$ cat src/rtl/ghost_wall_probe.sv
// Per-frame wall probe for one ghost sprite: samples 8 maze ROM points just outside
// the sprite edges and publishes registered up/down/left/right wall flags.
module ghost_wall_probe #(
  parameter int SPRITE_W    = 16,
  parameter int SPRITE_H    = 16,
  parameter int TILE_W      = 17,
  parameter int TILE_H      = 15,
  parameter int MAZE_COLS   = 28,
  parameter int MAZE_ROWS   = 31,
  parameter int ROM_LATENCY = 1
) (
  input  logic       clk,
  input  logic       reset,
  input  logic       start,
  input  logic [9:0] ghost_x,
  input  logic [9:0] ghost_y,
  output logic [9:0] maze_addr,
  input  logic       maze_wall,
  output logic       ghost_up_wall,
  output logic       ghost_down_wall,
  output logic       ghost_left_wall,
  output logic       ghost_right_wall,
  output logic       busy,
  output logic       done
);

  localparam int WCW = (ROM_LATENCY > 1) ? $clog2(ROM_LATENCY) : 1;
  localparam logic [WCW-1:0] LAST_WAIT = WCW'(ROM_LATENCY - 1);

  localparam logic signed [10:0] NEG1 = -11'sd1;
  localparam logic signed [10:0] OFF_W = 11'(SPRITE_W);
  localparam logic signed [10:0] OFF_WM1 = 11'(SPRITE_W - 1);
  localparam logic signed [10:0] OFF_H = 11'(SPRITE_H);
  localparam logic signed [10:0] OFF_HM1 = 11'(SPRITE_H - 1);

  typedef enum logic [1:0] {IDLE, ISSUE, WAIT, UPDATE} state_t;

  state_t           state, state_nxt;
  logic [9:0]       lat_x, lat_y;
  logic [2:0]       probe;
  logic [WCW-1:0]   wait_cnt;
  logic [3:0]       acc;        // {up, down, left, right}
  logic [3:0]       flags;
  logic signed [10:0] dx, dy, px, py;
  logic [10:0]      col, row;
  logic [9:0]       lin_addr;
  logic             oob, hit, last_wait;
  logic [3:0]       hit_vec;

  // State register
  always_ff @(posedge clk or posedge reset) begin
    if (reset) state <= IDLE;
    else       state <= state_nxt;
  end

  assign last_wait = (state == WAIT) && (wait_cnt == LAST_WAIT);

  // Next-state logic
  always_comb begin
    state_nxt = state;
    unique case (state)
      IDLE:   if (start) state_nxt = ISSUE;
      ISSUE:  state_nxt = WAIT;
      WAIT:   if (last_wait) state_nxt = (probe == 3'd7) ? UPDATE : ISSUE;
      UPDATE: state_nxt = IDLE;
      default: state_nxt = IDLE;
    endcase
  end

  // Probe point geometry
  always_comb begin
    dx = '0;
    dy = '0;
    unique case (probe)
      3'd0: begin dx = '0;      dy = NEG1;    end
      3'd1: begin dx = OFF_WM1; dy = NEG1;    end
      3'd2: begin dx = '0;      dy = OFF_H;   end
      3'd3: begin dx = OFF_WM1; dy = OFF_H;   end
      3'd4: begin dx = NEG1;    dy = '0;      end
      3'd5: begin dx = NEG1;    dy = OFF_HM1; end
      3'd6: begin dx = OFF_W;   dy = '0;      end
      3'd7: begin dx = OFF_W;   dy = OFF_HM1; end
      default: begin dx = '0;   dy = '0;      end
    endcase
    px = signed'({1'b0, lat_x}) + dx;
    py = signed'({1'b0, lat_y}) + dy;
  end

  assign col      = unsigned'(px) / 11'(TILE_W);
  assign row      = unsigned'(py) / 11'(TILE_H);
  assign oob      = px[10] || py[10] || (col >= 11'(MAZE_COLS)) || (row >= 11'(MAZE_ROWS));
  assign lin_addr = 10'(row * 11'(MAZE_COLS) + col);
  assign hit      = oob || maze_wall;

  always_comb begin
    hit_vec = '0;
    unique case (probe[2:1])
      2'd0: hit_vec[3] = hit;
      2'd1: hit_vec[2] = hit;
      2'd2: hit_vec[1] = hit;
      2'd3: hit_vec[0] = hit;
      default: hit_vec = '0;
    endcase
  end

  // Sweep datapath
  always_ff @(posedge clk or posedge reset) begin
    if (reset) begin
      lat_x    <= '0;
      lat_y    <= '0;
      probe    <= '0;
      wait_cnt <= '0;
      acc      <= '0;
      flags    <= '1;
    end else begin
      unique case (state)
        IDLE: if (start) begin
          lat_x <= ghost_x;
          lat_y <= ghost_y;
          probe <= '0;
          acc   <= '0;
        end
        ISSUE: wait_cnt <= '0;
        WAIT: begin
          wait_cnt <= wait_cnt + 1'b1;
          if (last_wait) begin
            acc   <= acc | hit_vec;
            probe <= probe + 3'd1;
            // Final probe folds straight into the flags so they are valid during UPDATE with done.
            if (probe == 3'd7) flags <= acc | hit_vec;
          end
        end
        default: ;
      endcase
    end
  end

  // Outputs
  always_comb begin
    maze_addr = '0;
    if ((state == ISSUE || state == WAIT) && !oob) maze_addr = lin_addr;
  end

  assign busy             = (state != IDLE);
  assign done             = (state == UPDATE);
  assign ghost_up_wall    = flags[3];
  assign ghost_down_wall  = flags[2];
  assign ghost_left_wall  = flags[1];
  assign ghost_right_wall = flags[0];

endmodule

$ cat config.mk
export PLATFORM = ihp-sg13g2
export DESIGN_NAME = ghost_wall_probe
export DESIGN_NICKNAME = d
export VERILOG_FILES = /design/src/rtl/ghost_wall_probe.sv
export SDC_FILE = /design/constraint.sdc
export NUM_CORES = 1
export LEC_CHECK = 0
export ABC_AREA = 0
export BUFFER_PORTS_ARGS = -buffer_cell sg13g2_buf_2
export CAP_MARGIN = 5
export CORE_AREA = 25 25 150 153
export DETAILED_ROUTE_END_ITERATION = 10
export DIE_AREA = 0 0 175 178
export HOLD_SLACK_MARGIN = 0.1
export PLACE_DENSITY = 0.72
export SETUP_SLACK_MARGIN = 0.02
export SYNTH_ARGS = -nofsm -noshare
export SYNTH_HDL_FRONTEND = slang
export SYNTH_SLANG_ARGS = --single-unit
$ cat constraint.sdc
create_clock -name clk -period 5.4 [get_ports clk]
set_clock_uncertainty 0.1 [all_clocks]
set_input_delay 0.54 -clock clk [delete_from_list [all_inputs] [get_ports clk]]
set_output_delay 0.54 -clock clk [all_outputs]
set_load 0.03 [all_outputs]
# ---- Word-level counts from Yosys, hierarchy flattened
# Memories as Yosys holds them, arrays and structs flattened.
# Cells that the tools add are included.
dict set report op_classes {
  addsub 5
  mul 1
  n_eq_ne 9
  muxes 16
  bitwise_logic 2
  div 2
  n_reduce_logical 17
  magnitude_cmp 2
}
# cell count
set ops {}
lappend ops {{11-bit adder} 2}
lappend ops {{11-bit by 5-bit >= comparator with 1-bit output (second input constant)} 2}
lappend ops {{11-bit by 4-bit divider with 11-bit output (second input constant)} 1}
lappend ops {{11-bit by 5-bit divider with 11-bit output (second input constant)} 1}
lappend ops {{11-bit by 3-bit multiplier with 8-bit output (second input constant)} 1}
lappend ops {{10-bit adder} 1}
lappend ops {{10-bit two-way mux} 1}
lappend ops {{2-bit equality test (second input constant)} 4}
lappend ops {{4-bit two-way mux} 2}
lappend ops {{2-bit case mux with 4 select lines} 1}
lappend ops {{4-bit case mux with 2 select lines} 1}
lappend ops {{2-bit two-way mux} 3}
lappend ops {{3-bit two-way mux} 2}
lappend ops {{3-bit case mux with 2 select lines} 1}
lappend ops {{3-bit AND reduction} 2}
lappend ops {{2-bit nonzero test} 3}
lappend ops {{1-bit logical OR} 5}
lappend ops {{2-bit by 1-bit equality test with 1-bit output (second input constant)} 2}
lappend ops {{2-bit zero test} 2}
lappend ops {{1-bit two-way mux} 4}
lappend ops {{2-bit inequality test (second input constant)} 2}
lappend ops {{4-bit OR} 1}
lappend ops {{2-bit AND reduction} 2}
lappend ops {{3-bit by 1-bit adder with 3-bit output (second input constant)} 1}
lappend ops {{6 further kinds} 7}
dict set report totals {
  register_bits 34
  word_cells 62
  n_memories 1
  rom_bits 176
  inputBits 24
}
# name words word_bits rd rd_ports_with_merged_regs wr line_no
set memory_table {}
lappend memory_table {{(no name shown)} 8 22 1 0 0 74} ;# unique case (probe)

# ---- Depth between registers and ports, before layout
# Gate-level depths: netlist of run 1.
# An unclocked memory read counts as a cell.
dict set report depth {
  depth_word 11
  ltp_mapped 27
  mapped_depth_nobuf 18
}

# ---- Worst setup path after synthesis of run 1
# OpenSTA, ideal clock, no wires.
dict set report synth_path {
  path_kind {reg-to-output}
  startpoint {register lat_y[1]}
  endpoint {output port maze_addr[9]}
  n_path_buf 7
  stages_incl_launch_ff 26
  t_required_ns 4.760
  slack_ns 1.232
  arrival_time_ns 3.528
  cell_sequence {dfrbpq_1 buf_4 nor4_2 mux2_2 nand2_1 a221oi_1 nand4_1 buf_4 mux2_1 nand3_1 buf_1 and3_1 a221oi_1 buf_2 a221oi_1 o21ai_1 buf_1 a221oi_1 nor4_1 a221oi_1 buf_2 o21ai_1 and4_1 buf_4 a21oi_1 nor3_1}
}
dict set report synth_between {
  elab_chain_len 7
}
# item line_no
set synth_rtl {}
lappend synth_rtl {{from (decl)} 39} ;# logic [9:0] lat_x, lat_y;
lappend synth_rtl {{from (signal assigned)} 119} ;# lat_y <= ghost_y;
lappend synth_rtl {{11-bit adder *} 86} ;# py = signed'({1'b0, lat_y}) + dy;
lappend synth_rtl {{parallel branches: the longest is 5 deep, another holds 11-bit by 4-bit divider with 11-bit output} --}
lappend synth_rtl {{10-bit two-way mux *} 141} ;# if ((state == ISSUE || state == WAIT) && !oob) maze_addr = lin_addr;
lappend synth_rtl {{to (decl)} 17} ;# output logic [9:0] maze_addr,
# Mark *: on every way between the ends.

# ---- Worst setup path after layout of run 1
dict set report layout_path {
  startpoint {register probe[2]}
  endpoint {output port maze_addr[7]}
}
dict set report layout_between {
  elab_chain_len 9
}
# item line_no
set layout_rtl {}
lappend layout_rtl {{from (decl)} 40} ;# logic [2:0] probe;
lappend layout_rtl {{from (signal assigned)} 128} ;# probe <= probe + 3'd1;
lappend layout_rtl {{memory 8 x 22 bit *} --}
lappend layout_rtl {{parallel branches: the longest is 7 deep, another holds 11-bit adder} --}
lappend layout_rtl {{10-bit two-way mux *} 141}
# Marked as above.

==> results of run 1 <==
-- final cells by class --
class                           count  area, um^2  share of cell area, %
Clock inverter                      6        32.7                  0.370
Clock buffer                        9         131                   1.48
Timing Repair Buffer              102         818                   9.26
Sequential cell                    34        1670                   18.9
Multi-Input combinational cell    590        6090                   68.9
Inverter                           19         103                   1.17
-- timing repair --
item                       4_1_cts  5_1_grt
setup endpoints to repair        2       10
setup buffers                    0       20
pin swaps                        0       11
resized for setup                1        1
-- through the flow --
| stage | hold slack [ns] | cells | worst slack, ns | area [um^2] | utilization, % |
|---|---|---|---|---|---|
| final | 0.176 | 760 | 0.373 | 8840 | 57.0 |
| after CTS | 0.186 | 740 | 0.138 | 8670 | 55.9 |
| after detailed placement | 0.174 | 725 | 0.259 | 8500 | 54.8 |
| after global placement | 0.168 | 725 | 0.345 | 8500 | 54.8 |
| after floorplan | 0.147 | 708 | 1.23 | 8360 | - |
| after global routing | 0.194 | 760 | 0.0372 | 8840 | 57.0 |
-- placed cells by master, fill, tap and decap left out, drive strengths merged, types with 30 or more instances in the layout --
master,count
a21oi,63
a221oi,33
and2,30
buf,111
dfrbpq,34
nand2,69
nand3,37
nor2,58
o21ai,64
-- critical path: stages (launching register included) --
cell and delay [ns]:
sg13g2_dfrbpq_1 0.24, sg13g2_buf_1 0.17, sg13g2_buf_1 0.19, sg13g2_and4_1 0.19, sg13g2_mux2_1 0.13, sg13g2_nor3_1 0.06
sg13g2_a221oi_1 0.21, sg13g2_nand4_1 0.26, sg13g2_buf_1 0.18, sg13g2_nor4_1 0.18, sg13g2_a21o_1 0.13, sg13g2_a221oi_1 0.04
sg13g2_buf_2 0.13, sg13g2_buf_1 0.15, sg13g2_a21o_1 0.15, sg13g2_a22oi_1 0.16, sg13g2_a221oi_1 0.13, sg13g2_buf_2 0.12
sg13g2_buf_1 0.08, sg13g2_a21oi_2 0.10, sg13g2_nor2_1 0.11, sg13g2_a221oi_1 0.30, sg13g2_o21ai_1 0.24, sg13g2_buf_1 0.21
sg13g2_nor3_1 0.16, sg13g2_buf_2 0.15
-- routing by layer --
metal / vias to the layer above / track usage, %
Metal1: 2648 / -
Metal2: 2460 / 20.9
Metal3: 225 / 11.9
Metal4: 2 / 0.349
Metal5: - / 0
-- flip-flops by register name, summed over array words and instances, names as in the netlist --
register and cells:
state 2, lat_x 10, lat_y 10, probe 3
wait_cnt 1, acc 4, flags 4
-- worst paths after layout --
path	endpoint	slack, ns	depth (start not counted)
min	flags[1]	0.18	1
max in group asynchronous	lat_y[4]	4.03	5
min in group asynchronous	flags[2]	0.50	2
max reg2reg	acc[2]	1.21	25
max	maze_addr[7]	0.37	25
min reg2reg	flags[1]	0.18	1
-- logic make-up after synthesis --
family                 Yosys count  synth area share [%]
multiplexers                    24                  5.23
flip-flops                      34                  19.9
XOR/XNOR                        35                  6.08
AO/OA/AOI/OAI                  198                  25.1
buffers and inverters           84                  7.53
AND/OR/NAND/NOR                333                  36.1
==> flow_summary_export.csv, run 1 <==
group,metric,value,unit
clock_tree,cts_made_buffers,9,
global_route,largest_net_degree_at_the_start_of_global_routing,9,
timing,finalSetupViolations,0,
route,metal3_length,8.10,mm
timing,maxSlewViolCount,0,
clock_tree,cts_htree_levels,3,
logic_synthesis,netlist_area_before_placement,8360,um^2
route,avgViaCountPerCell,7.02,
route,detail_route.wirelength.metal2,9.77,mm
floorplanning,die_h,178,um
timing,grt_setup_unrepaired,"no",
floorplanning,core_region_area,15500,um^2
route,antenna_violating_nets_post_route,0,
logic_synthesis,yosysTopAreaCellShare,19.9,%
route,post_drt_wl_per_cell,24.9,um
logic_synthesis,yosys.cell_types.count,34,
worst_setup_path,startpoint,"probe[2]",
finish,post_route_cells_drive_above_1_share,8.29,%
placed_design,place.port_buffers,39,
worst_setup_path,cp_max_fo,8,
hold_path,min-delay-path-class,"flop to flop",
floorplanning,die-width,175,um
logic_synthesis,yosysWarnings,1,
global_route,grt_antenna_before_repair,0,
logic_synthesis,cells_after_synth,708,
route,drt-pass1-iter-count,5,
logic_synthesis,synthTopCellsByCount,"sg13g2_nand2_1, sg13g2_o21ai_1, sg13g2_a21oi_1",
hold_path,holdCritStartpoint,"acc[1]",
logic_synthesis,synth_area_per_cell,11.8,um^2
timing,max_freq,0.199,GHz
placed_design,detailedPlacementHpwl,15.3,mm
finish,antennaDiodeCount,0,
floorplanning,floorplan.initialDensity,53.9,%
worst_setup_path,cp.required,4.76,ns
clock_tree,clk_path_buf_depth,2,
logic_synthesis,synth_top_area_cell,"sg13g2_dfrbpq_1",
route,drt-total-wl,18.9,mm
finish,nets,780,
clock_tree,cts_hold_buf,0,
global_route,grt_pass1_vias,5085,
clock_tree,clk-insertion-delay-late,0.22,ns
logic_synthesis,synthMostInstantiatedCell,"sg13g2_nand2_1",
timing,min_period_over_period,93.1,%
floorplanning,die_area,31200,um^2
finish,post_synthesis_to_final_layout_area_growth,5.66,%
clock_tree,cts_root_cell,"sg13g2_buf_4",
timing,max_fanout_violation_count,0,
clock_tree,tritoncts,"done",
route,drt_iter0_drc,427,
worst_setup_path,worstSetupPathType,"flop to output port",
floorplanning,n_tap_cell,0,
finish,n_fill_cell,929,
logic_synthesis,synth_flop_cell,"sg13g2_dfrbpq_1",
floorplanning,row_count,33,
global_route,global_route_congestion_overflow_total,0,
floorplanning,design.portCount,40,
clock_tree,clkTransAtPathRegs,0.04,ns
logic_synthesis,synth-seq-area-share,19.9,%
timing,slew-limit-headroom,80.6,%
route,drc_errors,0,
logic_synthesis,synth-seq-cells,34,
clock_tree,clock-sinks,34,
logic_synthesis,synth.area.top_cells,"sg13g2_dfrbpq_1, sg13g2_o21ai_1, sg13g2_a21oi_1",
outcome,status,"finished clean",
job,max_cap_viols,0,
route,top_signal_layer_used,"Metal5",
worst_setup_path,worst_setup_path_start_kind,"flop",
global_route,grt_usage,8.02,%
timing,finalHoldViolations,0,
route,metal4_length,1.07,mm
timing,worst_pin_slew,0.487,ns
worst_setup_path,worst_endpoint_data_arrival_time,4.39,ns
worst_setup_path,r2r_start,"probe[2]",
logic_synthesis,synthesis.nets,732,
placed_design,finalWeightedCongestion,0.515,
global_route,grt_first_pass_wirelength,30.5,mm
route,via_count,5335,
timing,fin_tns_setup,0,ns
worst_setup_path,worstSetupEndpointType,"output port",
timing,min_period,5.03,ns
Power of run 1 is not shown: default switching activity piles up to over one toggle a cycle in this logic, so the estimate is an artifact.
==> run 2: changes to the inputs <==
--- a/config.mk
+++ b/config.mk
@@ -5,14 +5,14 @@
 export SDC_FILE = /design/constraint.sdc
 export NUM_CORES = 1
 export LEC_CHECK = 0
-export ABC_AREA = 0
+export ABC_AREA = 1
 export BUFFER_PORTS_ARGS = -buffer_cell sg13g2_buf_2
 export CAP_MARGIN = 5
-export CORE_AREA = 25 25 150 153
+export CORE_AREA = 25 25 131 134
 export DETAILED_ROUTE_END_ITERATION = 10
-export DIE_AREA = 0 0 175 178
+export DIE_AREA = 0 0 156 159
 export HOLD_SLACK_MARGIN = 0.1
-export PLACE_DENSITY = 0.72
+export PLACE_DENSITY = 0.75
 export SETUP_SLACK_MARGIN = 0.02
 export SYNTH_ARGS = -nofsm -noshare
 export SYNTH_HDL_FRONTEND = slang
==> constraint.sdc (replaced) <==
create_clock -name clk -period 6.2 [get_ports clk]
set_clock_uncertainty 0.1 [all_clocks]
set_input_delay 0.62 -clock clk [delete_from_list [all_inputs] [get_ports clk]]
set_output_delay 0.62 -clock clk [all_outputs]
set_load 0.03 [all_outputs]
==> run 2 against run 1 <==
  * Worst setup slack better by 0.29 ns
  * Cell area is 26% lower
  * Die area decreased by 20%
  * Synthesized cell count down 26%
  * Critical path type unchanged
  * Wire length down 45%
  * Via count decreased by 41%
  * Critical path depth rose by 23
  * Worst hold slack gained 0.027 ns
  * Utilization is 2.0 points higher
  * Register-to-register slack better by 0.48 ns
==> flow_summary_export.csv, run 2 <==
group,metric,value,unit
worst_setup_path,worstSetupPathType,"flop to output port",
route,drt-total-wl,10.5,mm
floorplanning,n_tap_cell,0,
floorplanning,row_count,28,
placed_design,post-place-cells,564,
timing,smallest_setup_slack_after_layout,0.665,ns
timing,maxSlewViolCount,0,
global_route,grt_antenna_before_repair,0,
route,avgViaCountPerCell,5.40,
clock_tree,cts.repair.resized,0,
timing,min_period,5.54,ns
global_route,global_route_congestion_overflow_total,0,
timing,max_fanout_violation_count,0,
timing,finalSetupViolations,0,
route,post_drt_wl_per_cell,18.0,um
timing,fin_hold_ws,0.203,ns
logic_synthesis,yosys.cell_types.count,32,
logic_synthesis,netlist_area_before_placement,6040,um^2
route,antenna_violating_nets_post_route,0,
floorplanning,die_area,24800,um^2
worst_setup_path,cp.required,5.48,ns
finish,antennaDiodeCount,0,
placed_design,finalWeightedCongestion,0.492,
route,metal3_length,4.36,mm
floorplanning,die-width,156,um
logic_synthesis,synth_compound_gate_area_share,11.5,%
logic_synthesis,synthMostInstantiatedCell,"sg13g2_nand2_1",
placed_design,place.port_buffers,39,
placed_design,detailedPlacementHpwl,8.73,mm
clock_tree,cts_htree_levels,3,
logic_synthesis,cells_after_synth,523,
logic_synthesis,synth-seq-cells,34,
finish,mostFrequentLayoutCells,"sg13g2_nand2_1, sg13g2_inv_1, sg13g2_nor2_1, sg13g2_a21oi_1, sg13g2_buf_2",
clock_tree,cts_hold_buf,0,
worst_setup_path,critical_path.most_common_cell,"sg13g2_nand2_2",
floorplanning,design.portCount,40,
logic_synthesis,synth-seq-area-share,27.6,%
worst_setup_path,critical_path.max_stage_delay,0.20,ns
timing,worst_pin_slew,0.300,ns
clock_tree,clk-insertion-delay-late,0.22,ns
timing,slew-limit-headroom,88.0,%
route,drt_iter0_drc,188,
route,drt-pass1-iter-count,4,
timing,finalHoldViolations,0,
logic_synthesis,yosys.area_share.xor_xnor,10.6,%
worst_setup_path,worst_setup_path_start_kind,"flop",
worst_setup_path,worst_endpoint_data_arrival_time,4.82,ns
worst_setup_path,timing.critical_path.buf_inv,4,
finish,post_route_cells_drive_above_1_share,15.6,%
logic_synthesis,synth.area.top_cells,"sg13g2_dfrbpq_1, sg13g2_nand2_1, sg13g2_xnor2_1",
worst_setup_path,crit_family,"simple AND/OR/NAND/NOR gates",
finish,fin_cells,582,
global_route,grt_first_pass_wirelength,17.5,mm
finish,largest_registers,"lat_x x10, lat_y x10",
logic_synthesis,synthesis.nets,547,
worst_setup_path,worstSetupEndpointType,"output port",
clock_tree,clock-sinks,34,
timing,grt_setup_unrepaired,"no",
placed_design,pre_cts_slack,0.770,ns
floorplanning,floorplan.initialDensity,54.3,%
clock_tree,clk_path_buf_depth,2,
global_route,grt_pass1_vias,3172,
finish,layout_commonest_cell,"sg13g2_nand2_1",
route,detail_route.wirelength.metal2,5.86,mm
global_route,grt_usage,5.92,%
timing,fin_tns_setup,0,ns
job,max_cap_viols,0,
worst_setup_path,cp_slowest_cell,"sg13g2_xnor2_1",
clock_tree,tritoncts,"done",
logic_synthesis,synth_flop_cell,"sg13g2_dfrbpq_1",
logic_synthesis,synth_area_per_cell,11.5,um^2
route,metal4_length,251,um
clock_tree,clkTransAtPathRegs,0.04,ns
route,drc_errors,0,
timing,min_period_over_period,89.3,%
logic_synthesis,synth_top_area_cell,"sg13g2_dfrbpq_1",
finish,post_synthesis_to_final_layout_area_growth,8.75,%
finish,nets,602,
floorplanning,die_h,159,um
clock_tree,post-cts-setup-buffer-count,0,
route,via_count,3143,
logic_synthesis,yosysTopAreaCellShare,27.6,%
hold_path,min-delay-path-class,"flop to flop",
worst_setup_path,cp_max_fo,8,
logic_synthesis,yosys-mux-area-fraction,2.71,%
logic_synthesis,dominant_combinational_cell_family_by_area_after_synthesis,"simple AND/OR/NAND/NOR gates",
logic_synthesis,yosys.area_share.simple,38.4,%
clock_tree,cts_root_cell,"sg13g2_buf_4",
clock_tree,cts_made_buffers,9,
global_route,largest_net_degree_at_the_start_of_global_routing,9,
logic_synthesis,synthTopCellsByCount,"sg13g2_nand2_1, sg13g2_inv_1, sg13g2_nor2_1",
outcome,status,"finished clean",
timing,max_freq,0.181,GHz
floorplanning,core_region_area,11100,um^2
logic_synthesis,yosysWarnings,1,
-- run 2: final timing paths --
check,startpoint,endpoint,slack [ns],depth (start not counted)
max,probe[2],maze_addr[8],0.66,48
min,flags[3],flags[3],0.20,2
max reg2reg,probe[2],flags[2],1.69,36
min reg2reg,flags[3],flags[3],0.20,2
max in group asynchronous,reset,lat_x[2],4.83,4
min in group asynchronous,reset,lat_x[9],0.65,2
-- run 2: worst reg2reg max path: cells and delay by family, from the launching register on --
family / cells / stage delay [ns]
xor+xnor: 4 / 0.55
flops: 1 / 0.18
compound gates: 11 / 1.28
simple gates: 18 / 1.97
buf+inv: 3 / 0.33
-- run 2: cells by family after synthesis --
group,after synthesis
and+or+nand+nor,273
buffers and inverters,90
AOI/OAI and AO/OA,73
xor gates and xnor gates,44
DFF,34
muxes,9
-- run 2: final cells by class --
class	instances	area (um^2)
Clock buffer	9	131
Multi-Input combinational cell	399	3820
Sequential cell	34	1670
Fill cell	650	4560
Inverter	80	441
Timing Repair Buffer	54	479
Clock inverter	6	32.7
-- run 2: metal layers --
layer,global-route usage (%),share of wire [%]
Metal4,0,2.4
Metal5,0,0.24
Metal3,9.13,42
Metal2,15.1,56
-- run 2: stage by stage --
stage | cell area (um^2) | util [%]
2_1_floorplan | 6040 | -
3_3_place_gp | 6360 | 57.2
3_5_place_dp | 6360 | 57.2
4_1_cts | 6530 | 58.7
5_1_grt | 6560 | 59.0
6_report | 6560 | 59.0
Power of run 2 is left out for the same reason.
